--- config.mk ---
export PLATFORM = ihp-sg13g2
export DESIGN_NAME = multicycle_ctrl_flat
export DESIGN_NICKNAME = d
export VERILOG_FILES = /design/src/rtl/multicycle_ctrl_pkg.sv /design/src/rtl/multicycle_ctrl_if.sv /design/src/rtl/multicycle_ctrl_mem_wait_timer.sv /design/src/rtl/multicycle_ctrl.sv /design/src/flat_wrapper.sv
export SDC_FILE = /design/constraint.sdc
export NUM_CORES = 1
export LEC_CHECK = 0
export ABC_AREA = 1
export BUFFER_PORTS_ARGS = -buffer_cell sg13g2_buf_4
export CAP_MARGIN = 20
export CORE_MARGIN = 30
export CORE_UTILIZATION = 40
export DETAILED_ROUTE_END_ITERATION = 8
export GPL_TIMING_DRIVEN = 0
export PLACE_DENSITY = 0.75
export SLEW_MARGIN = 20
export SYNTH_ARGS = -nofsm -noshare
export SYNTH_HDL_FRONTEND = slang
export SYNTH_SLANG_ARGS = --single-unit
--- constraint.sdc ---
create_clock -name clk -period 2.3 [get_ports clk]
set_input_delay 0.23 -clock clk [delete_from_list [all_inputs] [get_ports clk]]
set_output_delay 0.23 -clock clk [all_outputs]
set_load 0.005 [all_outputs]
--- src/rtl/multicycle_ctrl_pkg.sv ---
// multicycle_pkg: state encoding, opcode and ALUOp constants for the multicycle LEGv8 control FSM
package multicycle_pkg;

    typedef enum logic [3:0] {
        S_IDLE   = 4'd0,
        S_FETCH  = 4'd1,
        S_DECODE = 4'd2,
        S_MEMADR = 4'd3,
        S_MEMRD  = 4'd4,
        S_MEMWB  = 4'd5,
        S_MEMWR  = 4'd6,
        S_EXEC   = 4'd7,
        S_ALUWB  = 4'd8,
        S_BRANCH = 4'd9,
        S_FAULT  = 4'd15
    } state_t;

    localparam logic [10:0] OP_LDUR     = 11'b11111000010;
    localparam logic [10:0] OP_STUR     = 11'b11111000000;
    localparam logic [7:0]  OP_CBZ_MSB8 = 8'b10110100;
    localparam logic [10:0] OP_ADD      = 11'b10001011000;
    localparam logic [10:0] OP_SUB      = 11'b11001011000;
    localparam logic [10:0] OP_AND      = 11'b10001010000;
    localparam logic [10:0] OP_ORR      = 11'b10101010000;

    localparam logic [1:0] ALUOP_ADD   = 2'b00;
    localparam logic [1:0] ALUOP_PASSB = 2'b01;
    localparam logic [1:0] ALUOP_RTYPE = 2'b10;

    // Where DECODE goes for a given opcode; anything unrecognised traps.
    function automatic state_t decode_op(input logic [10:0] op);
        if (op == OP_LDUR || op == OP_STUR)
            return S_MEMADR;
        if (op[10:3] == OP_CBZ_MSB8)
            return S_BRANCH;
        if (op == OP_ADD || op == OP_SUB || op == OP_AND || op == OP_ORR)
            return S_EXEC;
        return S_FAULT;
    endfunction

endpackage

--- src/rtl/multicycle_ctrl_if.sv ---
// multicycle_ctrl_if: control bus between the multicycle FSM and the LEGv8 datapath
interface multicycle_ctrl_if #(
    parameter int CNT_W = 32
);
    logic [10:0]      Op;
    logic             Zero;
    logic             MemReady;
    logic             PCWrite;
    logic             PCSrc;
    logic             IRWrite;
    logic             IorD;
    logic             Reg2Loc;
    logic             ALUSrc;
    logic [1:0]       ALUOp;
    logic             MemRead;
    logic             MemWrite;
    logic             MemtoReg;
    logic             RegWrite;
    logic             Fault;
    logic [CNT_W-1:0] InstrCount;
    logic [3:0]       State;

    modport master (
        input  Op, Zero, MemReady,
        output PCWrite, PCSrc, IRWrite, IorD, Reg2Loc, ALUSrc, ALUOp,
               MemRead, MemWrite, MemtoReg, RegWrite, Fault, InstrCount, State
    );

    modport slave (
        output Op, Zero, MemReady,
        input  PCWrite, PCSrc, IRWrite, IorD, Reg2Loc, ALUSrc, ALUOp,
               MemRead, MemWrite, MemtoReg, RegWrite, Fault, InstrCount, State
    );
endinterface

--- src/rtl/multicycle_ctrl_mem_wait_timer.sv ---
// mem_wait_timer: counts cycles a memory state has waited for MemReady and flags the last allowed one
module mem_wait_timer #(
    parameter int TIMEOUT = 15
) (
    input  logic clk,
    input  logic reset,
    input  logic clear_i,
    input  logic en_i,
    output logic expired_o
);
    localparam int W = TIMEOUT > 1 ? $clog2(TIMEOUT) : 1;

    logic [W-1:0] cnt_q, cnt_d;

    assign expired_o = cnt_q == W'(TIMEOUT - 1);

    // Saturate at the last allowed value; the FSM leaves the state on that cycle anyway.
    always_comb cnt_d = clear_i ? '0 : (en_i && !expired_o) ? cnt_q + 1'b1 : cnt_q;

    // Counter register.
    always_ff @(posedge clk or negedge reset)
        if (!reset)
            cnt_q <= '0;
        else
            cnt_q <= cnt_d;
endmodule

--- src/rtl/multicycle_ctrl.sv ---
// multicycle_ctrl: LEGv8 multicycle control FSM with memory-wait timeout, retire counter and sticky fault
module multicycle_ctrl
    import multicycle_pkg::*;
#(
    parameter int TIMEOUT = 15,
    parameter int CNT_W   = 32
) (
    input logic              clk,
    input logic              reset,
    multicycle_ctrl_if.master bus
);
    state_t           state_q, state_d;
    logic [CNT_W-1:0] cnt_q, cnt_d;
    logic             retire, wait_st, tmo, tmr_clr, tmr_en;

    assign wait_st = state_q inside {S_FETCH, S_MEMRD, S_MEMWR};
    assign tmr_en  = wait_st && !bus.MemReady;
    assign tmr_clr = state_d != state_q && state_d inside {S_FETCH, S_MEMRD, S_MEMWR};
    assign cnt_d   = cnt_q + CNT_W'(retire);

    assign bus.State      = state_q;
    assign bus.InstrCount = cnt_q;

    mem_wait_timer #(.TIMEOUT(TIMEOUT)) u_timer (
        .clk       (clk),
        .reset     (reset),
        .clear_i   (tmr_clr),
        .en_i      (tmr_en),
        .expired_o (tmo)
    );

    // Next state, Moore/Mealy control outputs and retire strobe.
    always_comb begin
        state_d      = state_q;
        retire       = 1'b0;
        bus.PCWrite  = 1'b0;
        bus.PCSrc    = 1'b0;
        bus.IRWrite  = 1'b0;
        bus.IorD     = 1'b0;
        bus.Reg2Loc  = 1'b0;
        bus.ALUSrc   = 1'b0;
        bus.ALUOp    = ALUOP_ADD;
        bus.MemRead  = 1'b0;
        bus.MemWrite = 1'b0;
        bus.MemtoReg = 1'b0;
        bus.RegWrite = 1'b0;
        bus.Fault    = 1'b0;
        case (state_q)
            S_IDLE: state_d = S_FETCH;
            S_FETCH: begin
                bus.MemRead = 1'b1;
                bus.IRWrite = bus.MemReady;
                bus.PCWrite = bus.MemReady;
                state_d     = bus.MemReady ? S_DECODE : tmo ? S_FAULT : S_FETCH;
            end
            S_DECODE: state_d = decode_op(bus.Op);
            S_MEMADR: begin
                bus.ALUSrc  = 1'b1;
                bus.Reg2Loc = bus.Op == OP_STUR;
                state_d     = bus.Op == OP_STUR ? S_MEMWR : S_MEMRD;
            end
            S_MEMRD: begin
                bus.MemRead = 1'b1;
                bus.IorD    = 1'b1;
                bus.ALUSrc  = 1'b1;
                state_d     = bus.MemReady ? S_MEMWB : tmo ? S_FAULT : S_MEMRD;
            end
            S_MEMWB: begin
                bus.MemtoReg = 1'b1;
                bus.RegWrite = 1'b1;
                retire       = 1'b1;
                state_d      = S_FETCH;
            end
            S_MEMWR: begin
                bus.MemWrite = 1'b1;
                bus.IorD     = 1'b1;
                bus.ALUSrc   = 1'b1;
                bus.Reg2Loc  = 1'b1;
                retire       = bus.MemReady;
                state_d      = bus.MemReady ? S_FETCH : tmo ? S_FAULT : S_MEMWR;
            end
            S_EXEC: begin
                bus.ALUOp = ALUOP_RTYPE;
                state_d   = S_ALUWB;
            end
            S_ALUWB: begin
                bus.ALUOp    = ALUOP_RTYPE;
                bus.RegWrite = 1'b1;
                retire       = 1'b1;
                state_d      = S_FETCH;
            end
            S_BRANCH: begin
                bus.Reg2Loc = 1'b1;
                bus.ALUOp   = ALUOP_PASSB;
                bus.PCSrc   = 1'b1;
                bus.PCWrite = bus.Zero;
                retire      = 1'b1;
                state_d     = S_FETCH;
            end
            S_FAULT: bus.Fault = 1'b1;
            default: state_d = S_FAULT;
        endcase
    end

    // State and retired-instruction counter registers.
    always_ff @(posedge clk or negedge reset)
        if (!reset) begin
            state_q <= S_IDLE;
            cnt_q   <= '0;
        end else begin
            state_q <= state_d;
            cnt_q   <= cnt_d;
        end
endmodule

--- src/flat_wrapper.sv ---
// flat-port wrapper written by rule: the top's interface ports become plain ports
module multicycle_ctrl_flat import multicycle_pkg::*;
#(
    parameter int TIMEOUT = 15,
    parameter int CNT_W   = 32
)
  (clk, reset, bus_Op, bus_Zero, bus_MemReady, bus_PCWrite, bus_PCSrc, bus_IRWrite, bus_IorD, bus_Reg2Loc, bus_ALUSrc, bus_ALUOp, bus_MemRead, bus_MemWrite, bus_MemtoReg, bus_RegWrite, bus_Fault, bus_InstrCount, bus_State);
  multicycle_ctrl_if #(.CNT_W(CNT_W)) bus_i ();
  input logic clk;
  input logic reset;
  input wire logic [$bits(bus_i.Op)-1:0] bus_Op;
  input wire logic [$bits(bus_i.Zero)-1:0] bus_Zero;
  input wire logic [$bits(bus_i.MemReady)-1:0] bus_MemReady;
  output wire logic [$bits(bus_i.PCWrite)-1:0] bus_PCWrite;
  output wire logic [$bits(bus_i.PCSrc)-1:0] bus_PCSrc;
  output wire logic [$bits(bus_i.IRWrite)-1:0] bus_IRWrite;
  output wire logic [$bits(bus_i.IorD)-1:0] bus_IorD;
  output wire logic [$bits(bus_i.Reg2Loc)-1:0] bus_Reg2Loc;
  output wire logic [$bits(bus_i.ALUSrc)-1:0] bus_ALUSrc;
  output wire logic [$bits(bus_i.ALUOp)-1:0] bus_ALUOp;
  output wire logic [$bits(bus_i.MemRead)-1:0] bus_MemRead;
  output wire logic [$bits(bus_i.MemWrite)-1:0] bus_MemWrite;
  output wire logic [$bits(bus_i.MemtoReg)-1:0] bus_MemtoReg;
  output wire logic [$bits(bus_i.RegWrite)-1:0] bus_RegWrite;
  output wire logic [$bits(bus_i.Fault)-1:0] bus_Fault;
  output wire logic [$bits(bus_i.InstrCount)-1:0] bus_InstrCount;
  output wire logic [$bits(bus_i.State)-1:0] bus_State;
  assign bus_i.Op = bus_Op;
  assign bus_i.Zero = bus_Zero;
  assign bus_i.MemReady = bus_MemReady;
  assign bus_PCWrite = bus_i.PCWrite;
  assign bus_PCSrc = bus_i.PCSrc;
  assign bus_IRWrite = bus_i.IRWrite;
  assign bus_IorD = bus_i.IorD;
  assign bus_Reg2Loc = bus_i.Reg2Loc;
  assign bus_ALUSrc = bus_i.ALUSrc;
  assign bus_ALUOp = bus_i.ALUOp;
  assign bus_MemRead = bus_i.MemRead;
  assign bus_MemWrite = bus_i.MemWrite;
  assign bus_MemtoReg = bus_i.MemtoReg;
  assign bus_RegWrite = bus_i.RegWrite;
  assign bus_Fault = bus_i.Fault;
  assign bus_InstrCount = bus_i.InstrCount;
  assign bus_State = bus_i.State;
  multicycle_ctrl #(.TIMEOUT(TIMEOUT), .CNT_W(CNT_W)) u_core (.clk(clk), .reset(reset), .bus(bus_i));
endmodule
==> key figures, run 1 <==
Setup path
  – Crit Path Class: flip-flop to flip-flop
  – Crit path max fanout: 8
  – Critical Path Sink Type: flip-flop
  – Worst setup SP type: flip-flop
  – Arrival time at the worst endpoint: 2.29 ns
  – CP required: between 2 and 2.5 ns

Yosys
  – Main area contributors after synthesis: dfrbpq_1 50%, inv_1 7.4%, nor2_1 7.0%
  – Sequential share of the synthesized area: 49.7%
  – Post-synth top flop: dfrbpq_1
  – Syn_nets: ~280
  – Gate Count Post-Synth: roughly 270
  – Synth Area per Inst: 14.8 µm²
  – Leading area contributor after synthesis: dfrbpq_1
  – Synth cell types: 26
  – Leading post-synthesis cells by instance count: 54 x inv_1, 40 x dfrbpq_1, 38 x nor2_1
  – Yosys warns: 1
  – #FFs+latches synth: 40
  – Most frequent cell after synthesis: inv_1
  – Area share of the largest cell type after synthesis: 49.7%
  – Synthesized area: 3950 µm²

Cells and area
  – Final #Nets: 411
  – Fin area: between 5000 and 6000 µm²
  – N_diodes: 0
  – Fill count: roughly 550
  – Area Growth Syn to Fin: 39.3%
  – Share of cells above drive strength 1: 28.7%

Flow run
  – Max Cap Viol: 0

Clock tree
  – Clk root buf: buf_4
  – Num CTS Buffers: 9
  – Skew-Pair Late Insertion Delay: 0.22 ns
  – H-tree Lvls: 3
  – Clk sinks: 40
  – CTS max path bufs: 2
  – Worst-path clk slew: 0.04 ns
  – CTS tree: done

Global routing
  – Vias in the first global route: about 2000
  – Grt ovf: 0
  – Largest net degree at the start of global routing: 9
  – Initial antenna violation count: 0
  – Total global routing track utilization: 4.68%
  – First-pass GRT wire length: 13300 µm

Drt
  – ANT nets after route: 0
  – Initial DRC Count: 118
  – WL Metal2: 5130 µm
  – Metal4 routed wirelength: 442 µm
  – Drt pass-1 iters: 4
  – Drt total wl: 9310 µm
  – Drt drc: 0
  – Via count: about 2100
  – Metal3 wire length: 3740 µm
  – Vias per cell: 5.34
  – Drt wl/cell: between 20 and 25 µm

STA
  – Clock Skew: 0.00515 ns
  – Max-fanout violation count: 0
  – Final worst setup slack: around 0.11 ns
  – Final slew viol count: 0
  – Relative max-transition margin: 84.8%
  – Max Fclk: 458 MHz
  – Fin crit period: between 2 and 2.5 ns
  – Final setup violating endpoints: 0
  – Final worst path period share: 95.0%
  – Worst-Margin Slew: 0.380 ns
  – Final hold viol count: 0

Floorplan
  – Well Taps: 0
  – Starting Density: 40.6%
  – Core Box Area: approximately 9700 µm²
  – Die H: around 160 µm
  – Ports: 64
  – Die Area: roughly 25000 µm²
  – Die X-Extent: 159 µm
  – Row count: 26

Place
  – Gp weighted congestion: around 0.52
  – PortBufs: 63
  – Post-placement cell area: ~4900 µm²
  – Post-place setup slack: -0.370 ns
  – Post-DP HPWL: approximately 7000 µm

Power and ir drop
  – Lkg Pwr: 0.299 µW
  – PwrDens: 395 nW/µm²
  – Peak VDD IR: 5130 µV

Outcome
  – Status: finished clean

Hold path
  – Hold Path Class: flip-flop to flip-flop
## layer usage
metal   up-vias  track usage (%)  part of all wire, %
Metal5        -                0                    0
Metal3       59             7.19                   40
Metal4        0            0.122                  4.7
Metal2      910             12.0                   55
Metal1     1134                -                    -
## power by group
group / switching [µW] / internal [µW]
combinational: 372 / 373
clock: 144 / 143
sequential: 71.1 / 1070
total: 588 / 1580
## layout make-up
type | instances | area (µm²) | share of cell area (%)
multi-input cells | 169 | 1690 | 30.7
clock buffers | 9 | 131 | 2.38
flip-flops and latches | 40 | 1970 | 35.8
repair buffers | 118 | 1360 | 24.8
plain buffers | 2 | 30.8 | 0.561
inverters | 56 | 321 | 5.84
## cell usage in the layout (no fill, tap or decap), drive strengths merged, types with 10 or more instances in the layout
cell,count
nand3,11
buf,129
nand2,31
xnor2,18
nor3,20
a21oi,14
dfrbpq,40
nand4,10
nor2,42
inv,56
## cells by family after synthesis
logic type	synth area share (%)
flops	49.7
xor+xnor	7.36
compound gates	5.42
buf+inv	8.87
simple gates	28.7
## worst paths after layout
check,start,depth (start not counted),slack (ns),end
hold reg to reg,u_core.bus.InstrCount[31]$_DFF_PN0_,1,0.29,u_core.bus.InstrCount[31]$_DFF_PN0_
setup reg to reg,u_core.bus.State[1]$_DFF_PN0_,19,0.11,u_core.bus.InstrCount[31]$_DFF_PN0_
max in group asynchronous,reset,4,1.47,u_core.bus.InstrCount[10]$_DFF_PN0_
setup / recovery,u_core.bus.State[1]$_DFF_PN0_,19,0.11,u_core.bus.InstrCount[31]$_DFF_PN0_
hold / removal,u_core.bus.InstrCount[31]$_DFF_PN0_,1,0.29,u_core.bus.InstrCount[31]$_DFF_PN0_
min in group asynchronous,reset,2,0.34,u_core.bus.InstrCount[26]$_DFF_PN0_
## sequential cells by signal, summed over array words and instances, names as in the netlist
register               cells
u_core.bus.State           4
u_core.u_timer.cnt_q       4
u_core.bus.InstrCount     32
## critical path, stage by stage (launching register included)
cell and delay, ns:
dfrbpq_2 0.19, buf_8 0.08, buf_16 0.07, nor2_2 0.10, nand2_2 0.09, nand3_1 0.06, nor2_2 0.05, nor3_2 0.12
nand4_1 0.13, buf_2 0.13, nor3_2 0.13, nand4_1 0.11, buf_2 0.12, nor3_2 0.12, nand4_1 0.11, buf_2 0.12
buf_1 0.08, nor2_2 0.07, nand3_1 0.10, xnor2_1 0.10
## repair_timing
action,4_1_cts,5_1_grt
gates resized for setup,3,17
setup endpoints to repair,14,16
setup buffers,14,33
hold buffers,0,0
pin swaps,8,19
## through the flow
stage	hold slack [ns]	util (%)	power, µW	TNS (ns)	cells
final	0.288	56.6	2170	0	394
after global routing	0.301	56.6	2290	-0.114	394
after CTS	0.292	53.3	2100	0	361
after detailed placement	0.282	50.6	1810	-3.49	338
after global placement	0.276	50.0	1780	-1.72	330
after floorplan	0.268	-	1500	0	267
No activity file was read; power rests on OpenSTA's default activity.
==> run 2, diff against run 1 <==
--- a/config.mk
+++ b/config.mk
@@ -5,14 +5,13 @@
 export SDC_FILE = /design/constraint.sdc
 export NUM_CORES = 1
 export LEC_CHECK = 0
-export ABC_AREA = 1
 export BUFFER_PORTS_ARGS = -buffer_cell sg13g2_buf_4
 export CAP_MARGIN = 20
 export CORE_MARGIN = 30
 export CORE_UTILIZATION = 40
 export DETAILED_ROUTE_END_ITERATION = 8
 export GPL_TIMING_DRIVEN = 0
-export PLACE_DENSITY = 0.75
+export PLACE_DENSITY = 0.74
 export SLEW_MARGIN = 20
 export SYNTH_ARGS = -nofsm -noshare
 export SYNTH_HDL_FRONTEND = slang
==> run 2 against run 1 <==
  * Utilization decreased by 4.2 points
  * First-iteration DRC count grew 3.4%
  * Non-clock buffer count decreased by 36
  * Critical path type unchanged
==> key figures, run 2 <==
Outcome
  – Status: finished clean

Place
  – Gp weighted congestion: 0.501 (-4.1%)
  – Post-DP HPWL: 7290 µm (+3.9%)
  – Post-placement cell area: 5030 µm² (+2.3%)
  – PortBufs: 62 (-1.6%)
  – Placed cells: 325 (-3.8%)

Yosys
  – Largest family of logic cells by synthesized area: simple AND/OR/NAND/NOR gates
  – Leading post-synthesis cells by instance count: 40 x dfrbpq_1, 23 x xnor2_1, 21 x nand2_1
  – Multiplexer share of the synthesized area: 0% (unchanged)
  – Area share of and/or/nand/nor cells after synthesis: 25.6% (-3.1 points)
  – Yosys warns: 1 (unchanged)
  – Gate Count Post-Synth: 251 (-6.0%)
  – Post-synth top flop: dfrbpq_1
  – Syn_nets: 266 (-5.7%)
  – #FFs+latches synth: 40 (unchanged)
  – Leading area contributor after synthesis: dfrbpq_1
  – Main area contributors after synthesis: dfrbpq_1 48%, xnor2_1 8.3%, o21ai_1 4.3%
  – Synth cell types: 32 (+23%)
  – XOR/XNOR Fraction of Synth Area: 11.1% (+3.8 points)
  – Sequential share of the synthesized area: 48.4% (-1.2 points)
  – Synthesized area: 4050 µm² (+2.5%)
  – Compound-cell area share of the yosys netlist: 9.46% (+4.0 points)
  – Most frequent cell after synthesis: dfrbpq_1
  – Synth Area per Inst: 16.1 µm² (+9.1%)
  – Area share of the largest cell type after synthesis: 48.4% (-1.2 points)

STA
  – RSZ-0062 raised after global routing: no
  – Max-fanout violation count: 0 (unchanged)
  – Final setup violating endpoints: 0 (unchanged)
  – Max Fclk: 574 MHz (+25%)
  – Relative max-transition margin: 88.0% (+3.2 points)
  – Fin crit period: 1.74 ns (-0.444 ns)
  – Final worst path period share: 75.7% (-19 points)
  – Clock Skew: 0.00482 ns (-0.000333 ns)
  – Worst-Margin Slew: 0.300 ns (-0.0804 ns)
  – Post-Route Setup TNS: 0 ns (unchanged)
  – Final slew viol count: 0 (unchanged)
  – Final hold viol count: 0 (unchanged)

Cells and area
  – Fin area: 5160 µm² (-6.0%)
  – Max reg flops: 32 (unchanged)
  – Area Growth Syn to Fin: 27.6%
  – Final cell count without fillers: 334 (-15%)
  – Commonest non-fill, non-tap cell in the layout: buf_4
  – Share of cells above drive strength 1: 24.0% (-4.7 points)
  – Most frequent cells in the layout: 72 x buf_4, 40 x dfrbpq_1, 23 x xnor2_1
  – Fill count: 577 (+5.5%)
  – N_diodes: 0 (unchanged)
  – Final #Nets: 351 (-15%)
  – Post-layout util: 52.4% (-4.2 points)

Drt
  – ANT nets after route: 0 (unchanged)
  – DR top layer: Metal4
  – Metal3 wire length: 3220 µm (-14%)
  – Drt pass-1 iters: 4 (unchanged)
  – Vias per cell: 5.93 (+11%)
  – WL Metal2: 5310 µm (+3.5%)
  – Drt drc: 0 (unchanged)
  – Drt wl/cell: 26.1 µm (+11%)
  – Via count: 1981 (-5.8%)
  – Metal4 routed wirelength: 205 µm (-54%)
  – Drt total wl: 8730 µm (-6.3%)
  – Initial DRC Count: 122 (+3.4%)

Power and ir drop
  – Pwr Total: 1420 µW (-35%)
  – Peak VDD IR: 2550 µV (-50%)
  – PwrDens: 275 nW/µm² (-30%)
  – Lkg Pwr: 0.322 µW (+7.7%)

Floorplan
  – Die X-Extent: 161 µm (+0.78%)
  – Die H: 161 µm (+0.78%)
  – Row count: 26 (unchanged)
  – Starting Density: 41.0% (+0.43 points)
  – Core Box Area: 9860 µm² (+1.5%)
  – Well Taps: 0 (unchanged)
  – Ports: 64 (unchanged)
  – Die Area: 25800 µm² (+1.6%)

Hold path
  – Worst Hold Path EP: u_core.bus.InstrCount[31]$_DFF_PN0_
  – Hold Crit Start: u_core.bus.InstrCount[31]$_DFF_PN0_
  – Hold path depth: 1 (unchanged)
  – Hold Path Class: flip-flop to flip-flop

Setup path
  – Cells along the critical path: buf_8, or2_1, buf_4, or2_1, a21o_2, nor2_2, and3_2, buf_8, buf_1, nand4_1, xnor2_1
  – Worst path max stage delay: 0.20 ns (about the same)
  – R2R setup slack: 0.56 ns (+0.44 ns)
  – Critical path launch point: u_core.bus.State[1]$_DFF_PN0_
  – Slowest CP cell: dfrbpq_1
  – Crit Reg-Reg Endpoint: u_core.bus.InstrCount[21]$_DFF_PN0_
  – Critical Path Sink Type: flip-flop
  – CP required: 2.41 ns (about the same)
  – Crit path max fanout: 8 (unchanged)
  – Crit Path Class: flip-flop to flip-flop
  – Worst reg2reg path startpoint: u_core.bus.State[1]$_DFF_PN0_
  – Arrival time at the worst endpoint: 1.85 ns (-0.44 ns)
  – Worst r2r path cells: 11 (-8)
  – Worst setup SP type: flip-flop

Clock tree
  – Post CTS Setup Buffer Count: 0 (-14)
  – # hold bufs at CTS: 0 (unchanged)
  – Post-cts sizing count: 0 (-3)
  – CTS tree: done
  – Num CTS Buffers: 9 (unchanged)
  – Worst-path clk slew: 0.04 ns (about the same)
  – Skew-Pair Late Insertion Delay: 0.22 ns (about the same)
  – Clk sinks: 40 (unchanged)
  – CTS max path bufs: 2 (unchanged)
  – H-tree Lvls: 3 (unchanged)
  – Clk root buf: buf_4

Global routing
  – Largest net degree at the start of global routing: 9 (unchanged)
  – First-pass GRT wire length: 13800 µm (+3.5%)
  – Total global routing track utilization: 4.69% (+0.012 points)
  – Vias in the first global route: 2053 (+3.1%)
  – Initial antenna violation count: 0 (unchanged)
  – Grt ovf: 0 (unchanged)

Flow run
  – Max Cap Viol: 0 (unchanged)
[run 2: worst max-delay path: cells and delay by family (launching register included)]
family	cells	cell delay (ns)
AO/OA/AOI/OAI	1	0.18
XOR/XNOR	1	0.12
buffers and inverters	4	0.43
flip-flops	1	0.20
AND/OR/NAND/NOR	5	0.70
[run 2: layout make-up]
| type | instances | area [µm²] | area share [%] |
|---|---|---|---|
| clock buffers | 9 | 131 | 2.53 |
| flip-flops and latches | 40 | 1960 | 37.9 |
| plain buffers | 10 | 114 | 2.21 |
| multi-input cells | 182 | 1870 | 36.2 |
| repair buffers | 74 | 987 | 19.1 |
| inverters | 19 | 103 | 2.00 |
[run 2: cells by family (layout without fill, tap and decap cells)]
logic type | after synthesis | in the layout
AO/OA/AOI/OAI | 38 | 38
XOR/XNOR | 31 | 31
buffers and inverters | 29 | 112
flip-flops | 40 | 40
AND/OR/NAND/NOR | 113 | 113
[run 2: how the worst max path moves through the flow]
| stage | endpoint | slack [ns] |
|---|---|---|
| 5_1_grt | u_core.bus.InstrCount[21]$_DFF_PN0_ | 0.46 |
| 3_3_place_gp | u_core.bus.InstrCount[31]$_DFF_PN0_ | 0.74 |
| 6_report | u_core.bus.InstrCount[21]$_DFF_PN0_ | 0.56 |
| 3_5_place_dp | u_core.bus.InstrCount[21]$_DFF_PN0_ | 0.42 |
| 2_1_floorplan | u_core.bus.InstrCount[21]$_DFF_PN0_ | 0.88 |
| 4_1_cts | u_core.bus.InstrCount[21]$_DFF_PN0_ | 0.55 |
[run 2: per-layer routing]
metal	global-route usage, %	up-vias
Metal5	0	-
Metal4	0	0
Metal3	6.17	43
Metal2	13.4	882
Metal1	-	1056
[run 2: where the power goes]
group          internal (µW)  switching (µW)  total, µW
clock network            143             143        287
registers                987            35.7       1020
logic                   68.5            44.1        113
[run 2: through the flow]
step           setup WS (ns)  hold WS, ns
2_1_floorplan          0.885        0.268
3_3_place_gp           0.738        0.274
3_5_place_dp           0.425        0.277
4_1_cts                0.550        0.289
5_1_grt                0.459        0.305
6_report               0.559        0.287
==> run 3, diff against run 2 <==
==> constraint.sdc (replaced) <==
create_clock -name clk -period 1.8 [get_ports clk]
set_input_delay 0.18 -clock clk [delete_from_list [all_inputs] [get_ports clk]]
set_output_delay 0.18 -clock clk [all_outputs]
set_load 0.005 [all_outputs]
==> run 3 against run 2 <==
  * Global-route usage did not move
  * Via count up 0.50%
  * Critical path depth did not move
  * Critical path type unchanged
  * First-iteration DRC count shrank 1.6%
  * Flip-flop and latch count did not move
  * Clock skew hardly changed
  * Wire length is essentially flat
==> key figures, run 3 (synthesis gave the netlist of run 2 again) <==
Outcome
  – Status: finished clean

STA
  – Clock Skew: 0.00479 ns (-0.0000265 ns)
  – Relative max-transition margin: 88.0% (unchanged)
  – Final setup violating endpoints: 0 (unchanged)
  – Max-fanout violation count: 0 (unchanged)
  – Final hold viol count: 0 (unchanged)
  – Worst-Margin Slew: 0.300 ns (unchanged)
  – Final worst path period share: 93.1% (+17 points)
  – Max Fclk: 597 MHz (+3.9%)
  – Final slew viol count: 0 (unchanged)
  – RSZ-0062 raised after global routing: no
  – Fin crit period: 1.68 ns (-0.0652 ns)

Setup path
  – Arrival time at the worst endpoint: 1.78 ns (-0.07 ns)
  – R2R setup slack: 0.12 ns (-0.43 ns)
  – CP required: 1.91 ns (-0.50 ns)
  – Critical path launch point: u_core.bus.State[1]$_DFF_PN0_
  – Worst reg2reg path startpoint: u_core.bus.State[1]$_DFF_PN0_
  – Crit Reg-Reg Endpoint: u_core.bus.InstrCount[21]$_DFF_PN0_
  – Crit path max fanout: 8 (unchanged)
  – Worst r2r path cells: 11 (unchanged)
  – Critical Path Sink Type: flip-flop
  – Crit Path Class: flip-flop to flip-flop
  – Worst setup SP type: flip-flop
  – Worst Setup EP: u_core.bus.InstrCount[21]$_DFF_PN0_

Clock tree
  – # hold bufs at CTS: 0 (unchanged)
  – Worst-path clk slew: 0.04 ns (about the same)
  – Post CTS Setup Buffer Count: 0 (unchanged)
  – CTS max path bufs: 2 (unchanged)
  – Num CTS Buffers: 9 (unchanged)
  – Post-cts sizing count: 0 (unchanged)
  – H-tree Lvls: 3 (unchanged)
  – CTS tree: done
  – Skew-Pair Late Insertion Delay: 0.22 ns (about the same)
  – Clk root buf: buf_4
  – Clk sinks: 40 (unchanged)

Power and ir drop
  – Sw Pwr: 286 µW (+28%)
  – Peak VDD IR: 3260 µV (+28%)
  – Seq pwr share: 71.9% (about the same)
  – Lkg Pwr: 0.322 µW (about the same)
  – Sw Share: 15.7% (+0.042 points)
  – Comb power frac: 7.9% (about the same)
  – Clock power frac: 20.2% (about the same)
  – Pwr Total: 1820 µW (+28%)
  – PwrDens: 352 nW/µm² (+28%)
  – Int Pwr: 1530 µW (+28%)

Global routing
  – Grt ovf: 0 (unchanged)
  – Vias in the first global route: 2053 (unchanged)
  – Largest net degree at the start of global routing: 9 (unchanged)
  – First-pass GRT wire length: 13800 µm (unchanged)
  – Initial antenna violation count: 0 (unchanged)
  – Total global routing track utilization: 4.69% (unchanged)

Drt
  – Drt pass-1 iters: 4 (unchanged)
  – Via count: 1991 (+0.50%)
  – ANT nets after route: 0 (unchanged)
  – Vias per cell: 5.96 (+0.50%)
  – Initial DRC Count: 120 (-1.6%)
  – Drt drc: 0 (unchanged)
  – Drt wl/cell: 26.1 µm (about the same)
  – Drt total wl: 8730 µm (about the same)

Floorplan
  – Die Area: 25800 µm² (unchanged)
  – Die X-Extent: 161 µm (unchanged)
  – Well Taps: 0 (unchanged)
  – Starting Density: 41.0% (unchanged)
  – Core Box Area: 9860 µm² (unchanged)
  – Ports: 64 (unchanged)
  – Die H: 161 µm (unchanged)
  – Row count: 26 (unchanged)

Cells and area
  – Final #Nets: 351 (unchanged)
  – Fill count: 577 (unchanged)
  – Most frequent cells in the layout: 72 x buf_4, 40 x dfrbpq_1, 23 x xnor2_1
  – Max reg flops: 32 (unchanged)
  – Post-layout util: 52.4% (about the same)
  – Share of cells above drive strength 1: 24.3% (+0.30 points)
  – Area Growth Syn to Fin: 27.7% (about the same)
  – Flip-flop and latch area: 1960 µm² (unchanged)
  – N_diodes: 0 (unchanged)
  – Multi-input gate area: 1870 µm² (unchanged)
  – Commonest non-fill, non-tap cell in the layout: buf_4

Place
  – Gp weighted congestion: 0.501 (unchanged)
  – PortBufs: 62 (unchanged)
  – Post-DP HPWL: 7290 µm (unchanged)

Hold path
  – Hold Path Class: input pin to flip-flop
  – Hold path depth: 4 (+3)

Flow run
  – Max Cap Viol: 0 (unchanged)
## run 3: cell types whose count changed in the layout (fill, tap and decap cells not counted)
cell / previous run / this run
buf_2: 1 / 2
buf_1: 18 / 17
## run 3: layout make-up
type,instances,share of cell area [%]
multi-input combinational,182,36.2
buffer,10,2.21
clock buffer,9,2.53
inverter,19,2.00
sequential,40,37.9
timing repair buffer,74,19.1
## run 3: critical path: stages (launching register included)
cell,delay (ns)
dfrbpq_1,0.20
buf_8,0.09
or2_1,0.10
buf_4,0.09
or2_1,0.12
a21o_2,0.18
nor2_2,0.12
and3_2,0.20
buf_8,0.08
buf_2,0.12
nand4_1,0.14
xnor2_1,0.12
## run 3: how the worst min path moves through the flow
stage | from | end | slack [ns]
floorplan | u_core.bus.InstrCount[31]$_DFF_PN0_ | u_core.bus.InstrCount[31]$_DFF_PN0_ | 0.27
global placement | u_core.bus.InstrCount[31]$_DFF_PN0_ | u_core.bus.InstrCount[31]$_DFF_PN0_ | 0.27
detailed placement | u_core.bus.InstrCount[31]$_DFF_PN0_ | u_core.bus.InstrCount[31]$_DFF_PN0_ | 0.28
CTS | bus_Op[5] | u_core.bus.State[1]$_DFF_PN0_ | 0.28
global route | bus_Op[5] | u_core.bus.State[1]$_DFF_PN0_ | 0.28
finish | bus_Op[5] | u_core.bus.State[1]$_DFF_PN0_ | 0.29
## run 3: layer usage
| layer | routed length (µm) | global-route usage, % | up-vias |
|---|---|---|---|
| Metal1 | - | - | 1056 |
| Metal2 | 5290 | 13.4 | 884 |
| Metal5 | 2 | 0 | - |
| Metal3 | 3210 | 6.17 | 49 |
| Metal4 | 216 | 0 | 2 |
## run 3: metrics by stage
step | area (µm²) | setup slack, ns | hold WS, ns | setup TNS, ns | std cells
after floorplan | 4050 | 0.385 | 0.268 | 0 | 251
after global placement | 4950 | 0.238 | 0.274 | 0 | 313
after detailed placement | 5030 | -0.0253 | 0.277 | -0.0253 | 325
after CTS | 5160 | 0.0498 | 0.283 | 0 | 334
after global routing | 5170 | 0.00166 | 0.284 | 0 | 334
final | 5170 | 0.124 | 0.286 | 0 | 334
## run 3: power groups by stage
stage          sequential (µW)  combinational [µW]  clock (µW)
5_1_grt                   1310                 166         410
6_report                  1310                 144         367
4_1_cts                   1310                 150         376
3_5_place_dp              1320                 149           0
2_1_floorplan             1310                52.6           0
3_3_place_gp              1320                 140           0
